$ cat src/rtl/dh_trng_word.sv
// Ring-oscillator TRNG word generator: sync, XOR combine, repetition-count health test, packer.
// Define DH_TRNG_VN_EN to compile in the von Neumann conditioner.
module dh_trng_word #(
    parameter int unsigned NUM_RO     = 12,
    parameter int unsigned WORD_W     = 8,
    parameter int unsigned SAMPLE_DIV = 4,
    parameter int unsigned RCT_CUTOFF = 32
) (
    input  logic              clk,
    input  logic              rst,
    input  logic              en,
    input  logic [NUM_RO-1:0] ro_in,
    output logic [WORD_W-1:0] out_data,
    output logic              out_valid,
    input  logic              out_ready,
    output logic              health_fail
);
    localparam int unsigned CNT_W = (SAMPLE_DIV > 1) ? $clog2(SAMPLE_DIV) : 1;
    localparam int unsigned RUN_W = $clog2(RCT_CUTOFF + 1);
    localparam int unsigned BIT_W = $clog2(WORD_W + 1);

    logic [NUM_RO-1:0] r_sync1, r_sync2;
    logic [CNT_W-1:0]  r_cnt;
    logic              r_last;
    logic [RUN_W-1:0]  r_run;
    logic              r_health_fail;
    logic [WORD_W-1:0] r_shift;
    logic [BIT_W-1:0]  r_bits;
    logic [WORD_W-1:0] r_out_data;
    logic              r_out_valid;

    logic w_raw, w_strobe, w_bit, w_bit_valid;
    logic w_full, w_out_free, w_load, w_fail_set;

    always_ff @(posedge clk) begin
        if (rst) begin
            r_sync1 <= '0;
            r_sync2 <= '0;
        end else begin
            r_sync1 <= ro_in;
            r_sync2 <= r_sync1;
        end
    end

    assign w_raw    = ^r_sync2;
    assign w_strobe = en && (r_cnt == CNT_W'(SAMPLE_DIV - 1));

    always_ff @(posedge clk) begin
        if (rst || !en || w_strobe) r_cnt <= '0;
        else                        r_cnt <= r_cnt + CNT_W'(1);
    end

    // Run state is deliberately not cleared by en so the test spans enable gaps.
    assign w_fail_set = (r_run == RUN_W'(RCT_CUTOFF));

    always_ff @(posedge clk) begin
        if (rst) begin
            r_last        <= 1'b0;
            r_run         <= '0;
            r_health_fail <= 1'b0;
        end else begin
            if (w_strobe) begin
                r_last <= w_raw;
                if (r_run != '0 && w_raw == r_last) begin
                    if (!w_fail_set) r_run <= r_run + RUN_W'(1);
                end else begin
                    r_run <= RUN_W'(1);
                end
            end
            if (w_fail_set) r_health_fail <= 1'b1;
        end
    end

`ifdef DH_TRNG_VN_EN
    logic r_vn_have, r_vn_first;

    always_ff @(posedge clk) begin
        if (rst || !en) begin
            r_vn_have  <= 1'b0;
            r_vn_first <= 1'b0;
        end else if (w_strobe) begin
            r_vn_have <= !r_vn_have;
            if (!r_vn_have) r_vn_first <= w_raw;
        end
    end

    // Pair (a,b) with a!=b emits a: 10 -> 1, 01 -> 0.
    assign w_bit_valid = w_strobe && r_vn_have && (r_vn_first != w_raw);
    assign w_bit       = r_vn_first;
`else
    assign w_bit_valid = w_strobe;
    assign w_bit       = w_raw;
`endif

    assign w_full     = (r_bits == BIT_W'(WORD_W));
    assign w_out_free = !r_out_valid || out_ready;
    assign w_load     = w_full && w_out_free && !r_health_fail;

    always_ff @(posedge clk) begin
        if (rst) begin
            r_shift     <= '0;
            r_bits      <= '0;
            r_out_data  <= '0;
            r_out_valid <= 1'b0;
        end else begin
            if (w_load) begin
                r_out_data  <= r_shift;
                r_out_valid <= 1'b1;
            end else if (r_out_valid && out_ready) begin
                r_out_valid <= 1'b0;
            end
            if (r_health_fail || w_fail_set) r_out_valid <= 1'b0;

            // A full shifter survives en=0; only a partial word is discarded.
            if (w_load) begin
                if (w_bit_valid) begin
                    r_shift <= {r_shift[WORD_W-2:0], w_bit};
                    r_bits  <= BIT_W'(1);
                end else begin
                    r_bits  <= '0;
                end
            end else if (!en && !w_full) begin
                r_bits <= '0;
            end else if (w_bit_valid && !w_full) begin
                r_shift <= {r_shift[WORD_W-2:0], w_bit};
                r_bits  <= r_bits + BIT_W'(1);
            end
        end
    end

    assign out_data    = r_out_data;
    assign out_valid   = r_out_valid;
    assign health_fail = r_health_fail;
endmodule

$ cat config.mk
export PLATFORM = asap7
export DESIGN_NAME = dh_trng_word
export DESIGN_NICKNAME = d
export VERILOG_FILES = /design/src/rtl/dh_trng_word.sv
export SDC_FILE = /design/constraint.sdc
export NUM_CORES = 1
export LEC_CHECK = 0
export BUFFER_PORTS_ARGS = -buffer_cell BUFx2_ASAP7_75t_R
export CORE_MARGIN = 1
export CORE_UTILIZATION = 50
export CORNER = TC
export CTS_CLUSTER_DIAMETER = 5
export DETAILED_ROUTE_END_ITERATION = 7
export MAX_ROUTING_LAYER = M5
export PLACE_DENSITY = 0.72
export SYNTH_ARGS = -nofsm -noshare
export SYNTH_HDL_FRONTEND = slang
export SYNTH_SLANG_ARGS = --single-unit
export TNS_END_PERCENT = 1
$ cat constraint.sdc
# times in ps, capacitances in fF
create_clock -name clk -period 370 [get_ports clk]
set_clock_uncertainty 20 [all_clocks]
set_input_delay 37 -clock clk [delete_from_list [all_inputs] [get_ports clk]]
set_output_delay 37 -clock clk [all_outputs]
set_load 1 [all_outputs]
==> impl_metrics.ini, run 1 <==
[run_status]
status = finished, final reports clean

[floorplan]
start_util = 0.519
dieArea_um2 = 102
io_pins = 26
die_w_um = 10.1
core_area_um2 = 63.0
die_h_um = 10.1
rows = 29

[logic_synthesis]
avgSynthCellArea_um2 = 0.143
postSynthCellCount = 229
synth-seq-cells = 55
synth_top_area_frac = 0.491
synthesis.nets = 245
synth_flop_cell = DFFHQNx1
yosys_warnings = 1
async_reset_ff_frac = 0
syn_area_um2 = 32.7
synth_top_area_cell = DFFHQNx1
synthTopCellsByArea = DFFHQNx1 49%, OA211x2 6.4%, XNOR2x1 4.8%
ys_seq_area_frac = 0.491
synth_cell_types = 27

[sta]
finalSetupViolations = 0
rsz0062_at_grt = no
fmaxAchievable_mhz = 3290
period_share = 0.822
setup-tns-final_ps = 0
maxSlewHeadroom = 0.599
worst_pin_slew_ps = 128
period_minus_slack_ps = 304
slew_viol_final = 0
hold_viol_final = 0

[hold_path]
min_to = r_cnt[1]$_SDFF_PP0_
hold-path-cell-count = 4
hp-class = input port to register
hp-start = en

[detailed_routing]
via_count = 2000
via_per_inst = 5.65
drtAntennaViolNets = 0
first_iter_violations = 53
drc_errors = 0
drt-pass1-iter-count = 4
routedWlPerCell_um = 1.34
routed_wl_um = 474

[critical_path]
critPathKind = register to register
cp-end-kind = register
arrival_ps = 333
slowest_delay_ps = 65
timing.reg2reg.setup_slack_ps = 66
crit_path_frequent_cell = XNOR2x1
required_ps = 399
worstPathMaxFanout = 10
crit_path_start_kind = register
r2r-start = r_sync2[7]$_SDFF_PP0_
path_cells = XNOR2x1 > XNOR2x2 > XNOR2x1 > XNOR2x1 > AND5x1 > AO211x2
r2r_cells = 6
reg2reg_to = r_run[4]$_SDFFE_PP0P_
cpMaxStageDelayCell = DFFHQNx1

[clocking]
cts_setup_buffers = 0
cts_tree = done
cts_made_buffers = 5
clockBufferDepth = 2
cts.sinks = 55
insertion_delay_ps = 60
htreeDepth = 2
cts_root_buffer = BUFx2
cts.clk_slew.worst_paths_ps = 51

[finish]
drive_gt1_frac = 0.429
multiInputGateArea_um2 = 14.4
final_core_util = 0.627
antenna_cells = 0
regArea_um2 = 16.0
final_nets = 311
fillers = 317
syn2layout_area_growth_pct = 20.8

[pwr]
switching_power_uw = 75.2
seq_power_share = 0.617
vdd_ir_drop_max_v = 0.00223
share_comb_of_total_power = 0.120
pwr-share-clk = 0.263
leakagePower_uw = 0.0351
intPower_uw = 216
p_per_area_nw_per_um2 = 7380
switching_share = 0.258

[global_route]
use_m3 = 0.127
grt-ovfl-total = 0
grt_pass1_wl_um = 815
track_usage = 0.0817
m4_usage = 0.0276
grt_max_degree = 23
grt.busiest_layer = M2
m2_usage = 0.130
grt_pass1_vias = 2010

[run]
drv_cap = 0

[place]
portBuffers = 25
dp_hpwl_um = 307
place_congestion = 0.621
cell type report:
type / instances / area share
multi-input combinational: 132 / 0.366
clock buffer: 6 / 0.0111
clock inverter: 2 / 0.00997
inverter: 32 / 0.0355
sequential: 55 / 0.406
tap: 58 / 0.0428
timing repair buffer: 69 / 0.129
stage by stage:
| step | area [µm²] | total power, µW | setup slack (ps) | instances | hold slack, ps |
|---|---|---|---|---|---|
| finish | 39.5 | 291 | 65.8 | 354 | 5.68 |
| CTS | 39.5 | 292 | 66.4 | 354 | 4.02 |
| floorplan | 32.7 | 211 | 82.8 | 229 | 18.9 |
| global route | 39.5 | 300 | 59.6 | 354 | 1.56 |
| detailed placement | 35.7 | 215 | 59.4 | 305 | 29.2 |
| global placement | 35.7 | 215 | 63.9 | 305 | 28.8 |
cell usage after synthesis, types with 3 or more instances:
library cell / count
XNOR2x1: 9
BUFx2: 9
OR4x1: 3
NAND2x1: 13
OAI21x1: 3
OR3x1: 7
AND2x2: 13
OR2x2: 4
NOR2x1: 16
AO21x1: 12
AO211x2: 3
DFFHQNx1: 55
AND4x1: 5
AND3x1: 10
XNOR2x2: 4
OA211x2: 18
INVx1: 32
placed cells by master (no fill, tap or decap):
| master | n |
|---|---|
| BUFx2 | 72 |
| DFFHQNx1 | 55 |
| INVx1 | 32 |
| OA211x2 | 18 |
| NOR2x1 | 16 |
| NAND2x1 | 13 |
| AND2x2 | 13 |
| AO21x1 | 12 |
| AND3x1 | 10 |
| XNOR2x1 | 9 |
| OR3x1 | 7 |
| AND4x1 | 5 |
| XNOR2x2 | 4 |
| OR2x2 | 4 |
| AO211x2 | 3 |
| OAI21x1 | 3 |
| OR4x1 | 3 |
| BUFx3 | 3 |
| AND4x2 | 2 |
| OA21x2 | 2 |
| XOR2x2 | 2 |
| AO21x2 | 1 |
| AND5x1 | 1 |
| OA221x2 | 1 |
| AOI211x1 | 1 |
| AOI221x1 | 1 |
| AOI21x1 | 1 |
| INVx3 | 1 |
| CKINVDCx5p33 | 1 |
power groups by stage:
stage	logic, µW	registers, µW	clock network (µW)
floorplan	23.2	188	0
global placement	27.4	188	0
detailed placement	27.5	188	0
CTS	34.6	180	77.7
global route	36.4	180	83.2
finish	34.9	180	76.7
critical path: cells and delay by family, from the launching register on:
kind | cells | cell delay, ps
DFF | 1 | 65
xor gates and xnor gates | 4 | 131
AOI/OAI and AO/OA | 1 | 25
and+or+nand+nor | 1 | 50
how the worst max path moves through the flow:
stage                           startpoint                    end  slack, ps  depth (start not counted)
finish               r_sync2[7]$_SDFF_PP0_  r_run[4]$_SDFFE_PP0P_         66                          6
global route         r_sync2[7]$_SDFF_PP0_  r_run[4]$_SDFFE_PP0P_         60                          6
CTS                 r_sync2[11]$_SDFF_PP0_  r_run[4]$_SDFFE_PP0P_         66                          6
detailed placement                      en  r_run[4]$_SDFFE_PP0P_         59                          7
global placement                        en  r_run[4]$_SDFFE_PP0P_         64                          7
floorplan            r_sync2[7]$_SDFF_PP0_  r_run[4]$_SDFFE_PP0P_         83                          6
registers in the layout, summed over array words and instances, names as in the netlist:
name and cells:
r_sync1 12, r_sync2 12, out_data 8, r_shift 8, r_run 6, r_bits 4
r_cnt 2, health_fail 1, out_valid 1, r_last 1
timing repair:
action | CTS | global route
hold buffers | 41 | 0
gates resized for setup | 0 | 0
endpoints found under the hold margin | 30 | 0
per-layer routing:
metal,share of wire,wire (µm)
M2,0.41,196
M3,0.49,230
M4,0.068,32
M5,0.030,14
M6,0,0
M7,0,0
cells by family after synthesis:
group | count (synthesis) | synth area share
AO/OA/AOI/OAI | 43 | 0.160
AND/OR/NAND/NOR | 74 | 0.204
buffers and inverters | 42 | 0.0674
flip-flops | 55 | 0.491
XOR/XNOR | 15 | 0.0776
(Power assumes the default switching activity.)
==> run 2, diff against run 1 <==
- clock period: 370 -> 295 ps (I/O delays scaled with it)
==> run 2 against run 1 <==
Compared with the run above: critical path depth unchanged; highest routed layer unchanged; critical endpoint unchanged; global-route usage rose by 0.24 points; clock power grew 50%; cell area up 2.5%; flip-flop and latch count stayed put.
==> impl_metrics.ini, run 2 (synthesized netlist as in run 1, its figures left out) <==
[pwr]
switching_share = 0.229
leakagePower_uw = 0.0373
finalPower_uw = 390
pwr-share-clk = 0.296
seq_power_share = 0.579
intPower_uw = 301
vdd_ir_drop_max_v = 0.00305
share_comb_of_total_power = 0.126
p_per_area_nw_per_um2 = 9630
switching_power_uw = 89.2

[critical_path]
r2r_cells = 6
cp_num_cells = 6
crit_path_start_kind = register
cpLargestDelayFamily = XOR/XNOR gates
cp_num_buf_inv = 0
worstPathMaxFanout = 5
required_ps = 321
critPathKind = register to register
timing.reg2reg.setup_slack_ps = 5
crit_path_frequent_cell = XNOR2x1
path_cells = XNOR2x1 > XNOR2x2 > XNOR2x1 > XNOR2x1 > AO21x2 > AO211x2
r2r-start = r_sync2[7]$_SDFF_PP0_
arrival_ps = 316
slowest_delay_ps = 63
crit_path_end = r_run[4]$_SDFFE_PP0P_
cp-end-kind = register
reg2reg_to = r_run[4]$_SDFFE_PP0P_
cp-startpoint = r_sync2[7]$_SDFF_PP0_
cpMaxStageDelayCell = DFFHQNx1

[detailed_routing]
via_per_inst = 5.86
drc_errors = 0
drt-pass1-iter-count = 3
first_iter_violations = 26
drtAntennaViolNets = 0
via_count = 2127
routedWlPerCell_um = 1.33
routed_wl_um = 483

[run_status]
status = finished, final reports clean

[sta]
rsz0062_at_grt = yes
worst_pin_slew_ps = 78.6
fmaxAchievable_mhz = 3440
maxSlewHeadroom = 0.754
slew_viol_final = 0
period_minus_slack_ps = 290
hold_viol_final = 0
period_share = 0.984
setup-tns-final_ps = 0
fin_hold_ws_ps = 4.16
finalSetupViolations = 0

[floorplan]
core_area_um2 = 63.0
start_util = 0.519
dieArea_um2 = 102
die_w_um = 10.1
die_h_um = 10.1
rows = 29
io_pins = 26

[finish]
instances_no_fill = 363
drive_gt1_frac = 0.443
antenna_cells = 0
syn2layout_area_growth_pct = 23.8
top_regs = r_sync1 x12, r_sync2 x12
final_nets = 322
fillers = 309
final_cell_mix = 73 x BUFx2, 55 x DFFHQNx1, 32 x INVx1, 18 x OA211x2, 16 x NOR2x1
final_common_cell = BUFx2
fin_area_um2 = 40.5

[clocking]
cts_made_buffers = 5
clockBufferDepth = 2
insertion_delay_ps = 59
cts_tree = done
cts_root_buffer = BUFx2
cts.repair.resized = 0
cts.clk_slew.worst_paths_ps = 48
cts.sinks = 55
htreeDepth = 2

[place]
dp_cells = 313
dp_hpwl_um = 318
portBuffers = 25
dpl-instance-area_um2 = 36.4
place_congestion = 0.544

[global_route]
grt_pass1_vias = 2162
track_usage = 0.0841
grt_pass1_wl_um = 854
grt_max_degree = 38
grt-ovfl-total = 0

[hold_path]
hp-class = input port to register

[run]
drv_cap = 0
-- run 2: changes by cell type in the layout (fill, tap and decap cells not counted), sizes merged --
| cell | delta |
|---|---|
| INV | -1 |
| BUF | +10 |
| XNOR2 | +1 |
| CKINVDC | -1 |
-- run 2: worst min path at each step --
stage	to	slack, ps	start	cells past startpoint
after floorplan	r_cnt[1]$_SDFF_PP0_	11	en	1
after global placement	r_sync2[9]$_SDFF_PP0_	29	r_sync1[9]$_SDFF_PP0_	1
after detailed placement	r_sync2[3]$_SDFF_PP0_	29	r_sync1[3]$_SDFF_PP0_	1
after CTS	r_cnt[1]$_SDFF_PP0_	0.1	en	4
after global routing	r_bits[2]$_SDFFE_PP0P_	2	rst	4
final	r_bits[2]$_SDFFE_PP0P_	4	rst	4
-- run 2: repair_timing --
item                                    in CTS  in global routing
hold endpoints to repair                    23                  2
pin swaps                                    1                  7
setup buffers                                0                  0
endpoints found under the setup margin       4                  5
hold buffers                                42                  1
cloned                                       1                  0
-- run 2: final cells by class --
class	instances	area, µm²	share of cell area
clock buffers	6	0.802	0.0198
inverters	32	1.40	0.0346
multi-input cells	133	14.6	0.361
flip-flops and latches	55	16.0	0.396
well taps	58	1.69	0.0418
repair buffers	79	5.92	0.146
-- run 2: through the flow --
| step | setup slack, ps | util |
|---|---|---|
| 2_1_floorplan | 7.83 | - |
| 3_5_place_dp | -0.768 | 0.577 |
| 3_3_place_gp | 1.60 | 0.577 |
| 6_report | 4.58 | 0.642 |
| 4_1_cts | 0.458 | 0.641 |
| 5_1_grt | -1.71 | 0.642 |
-- run 2: power by group through the flow --
stage          logic, µW  registers (µW)  clock network [µW]
2_1_floorplan       29.0             235                   0
3_3_place_gp        36.1             236                   0
3_5_place_dp        36.3             236                   0
4_1_cts             48.4             226                 117
5_1_grt             51.1             226                 122
6_report            49.0             226                 115
-- run 2: layer usage --
metal,track usage,share of wire,wire length (µm)
M3,0.141,0.51,245
M6,-,0,0
M5,0.0190,0.031,15
M4,0.0243,0.085,41
M2,0.129,0.37,181
M7,-,0,0
-- run 2: worst reg2reg max path: stages (launching register included) --
cell      delay (ps)
DFFHQNx1          63
XNOR2x1           26
XNOR2x2           39
XNOR2x1           25
XNOR2x1           36
AO21x2            37
AO211x2           33
==> run 3, diff against run 2 <==
- MAX_ROUTING_LAYER: M5 -> default
==> run 3 against run 2 <==
Compared with the run above: the run now ends with negative setup slack unresolved; first-iteration DRC count increased by 73%; core utilization increased by 0.093 points; register-to-register slack got worse by 9.9 ps; sequential power barely moved; combinational power grew 4.5%; setup slack lost 9.9 ps.
==> impl_metrics.ini, run 3 (synthesized netlist as in run 1, its figures left out) <==
[critical_path]
crit_path_start_kind = register
required_ps = 328
cp-end-kind = register
critPathKind = register to register
arrival_ps = 333
cpLargestDelayFamily = XOR/XNOR gates
worstPathMaxFanout = 7
cp_num_buf_inv = 1
crit_path_frequent_cell = XNOR2x1
slowest_delay_ps = 65
cpMaxStageDelayCell = DFFHQNx1
path_cells = XNOR2x1 > XNOR2x2 > XNOR2x1 > XNOR2x1 > BUFx6f > AND3x1 > OA221x2

[finish]
multiInputGateArea_um2 = 14.4
fin_area_um2 = 40.5
regArea_um2 = 16.0
fillers = 306
top_regs = r_sync1 x12, r_sync2 x12
final_nets = 324
final_core_util = 0.643
drive_gt1_frac = 0.453
syn2layout_area_growth_pct = 24.0
final_cell_mix = 75 x BUFx2, 55 x DFFHQNx1, 32 x INVx1, 18 x OA211x2, 16 x NOR2x1
final_common_cell = BUFx2
antenna_cells = 0

[pwr]
pwr-share-clk = 0.276
p_per_area_nw_per_um2 = 9430
intPower_uw = 288
vdd_ir_drop_max_v = 0.00319
seq_power_share = 0.590
leakagePower_uw = 0.0375
share_comb_of_total_power = 0.134
switching_power_uw = 94.2
switching_share = 0.247

[sta]
rsz0062_at_grt = yes
period_share = 1.02
worst_pin_slew_ps = 78.3
slew_viol_final = 0
period_minus_slack_ps = 300
finalSetupViolations = 3
hold_viol_final = 0
maxSlewHeadroom = 0.755
setup_ws_ps = -5.37
fmaxAchievable_mhz = 3330

[floorplan]
rows = 29
die_h_um = 10.1
start_util = 0.519
dieArea_um2 = 102
core_area_um2 = 63.0
io_pins = 26
die_w_um = 10.1

[detailed_routing]
routed_wl_um = 481
drt-pass1-iter-count = 4
via_per_inst = 5.74
first_iter_violations = 45
via_count = 2106
drtAntennaViolNets = 0
routedWlPerCell_um = 1.31
drc_errors = 0

[place]
portBuffers = 25
dpl-instance-area_um2 = 36.4
place_congestion = 0.519
dp_hpwl_um = 316

[global_route]
grt_max_degree = 38
grt-ovfl-total = 0
grt_pass1_vias = 2111
track_usage = 0.0651
grt_pass1_wl_um = 862

[run]
drv_cap = 0

[clocking]
cts.repair.resized = 0
cts_root_buffer = BUFx2
cts_tree = done
cts.sinks = 55
insertion_delay_ps = 61
cts_made_buffers = 5
clockBufferDepth = 2
cts.clk_slew.worst_paths_ps = 53
htreeDepth = 2

[run_status]
status = finished with violations
failed_checks = negative setup slack

[hold_path]
hp-class = input port to register
-- run 3: worst reg2reg max path, stage by stage (launching register included) --
cell and delay (ps):
DFFHQNx1 65, XNOR2x1 26, XNOR2x2 41, XNOR2x1 25
XNOR2x1 33, BUFx6f 27, AND3x1 32, OA221x2 24
-- run 3: power groups by stage --
stage	registers (µW)	logic, µW	clock network (µW)
after floorplan	235	29.0	0
after global placement	236	36.1	0
after detailed placement	236	36.5	0
after CTS	226	50.8	107
after global routing	226	53.4	113
final	226	51.2	105
-- run 3: per-layer routing --
layer | vias up | wire, µm | GRT usage
M2 | 1118 | 185 | 0.138
M6 | 0 | 0 | 0
M3 | 78 | 246 | 0.135
M5 | 0 | 16 | 0.0203
M1 | 895 | - | -
M7 | - | 0 | 0
M4 | 15 | 32 | 0.0239
-- run 3: final timing paths --
check,from,to,slack (ps),cells after the start
worst max-delay path,r_sync2[3]$_SDFF_PP0_,r_run[1]$_SDFFE_PP0P_,-5,7
worst min-delay path,out_ready,out_valid$_SDFFE_PP0P_,1,5
worst max register to register,r_sync2[3]$_SDFF_PP0_,r_run[1]$_SDFFE_PP0P_,-5,7
worst min register to register,r_sync1[11]$_SDFF_PP0_,r_sync2[11]$_SDFF_PP0_,19,1
-- run 3: stage by stage --
| step | cells | hold WS, ps | total power (µW) | TNS [ps] | worst slack (ps) |
|---|---|---|---|---|---|
| 2_1_floorplan | 229 | 11.4 | 264 | 0 | 7.83 |
| 3_3_place_gp | 313 | 28.9 | 272 | 0 | 1.65 |
| 3_5_place_dp | 313 | 29.1 | 272 | -1.45 | -1.45 |
| 4_1_cts | 367 | 0.674 | 383 | -4.39 | -3.77 |
| 5_1_grt | 367 | 0.753 | 392 | -35.6 | -9.36 |
| 6_report | 367 | 1.11 | 382 | -9.08 | -5.37 |
-- run 3: area by class of cell --
type,instances,area share
multi-input cells,132,0.356
flip-flops and latches,55,0.396
well taps,58,0.0417
inverters,32,0.0345
repair buffers,82,0.153
clock buffers,6,0.0140
clock inverters,2,0.00432
-- run 3: timing repair --
action                     in CTS  in global routing
pin swaps                       2                  4
hold buffers                   45                  0
hold endpoints to repair       32                  0
gates cloned                    0                  0
setup endpoints to repair       5                  6
setup buffers                   1                  0
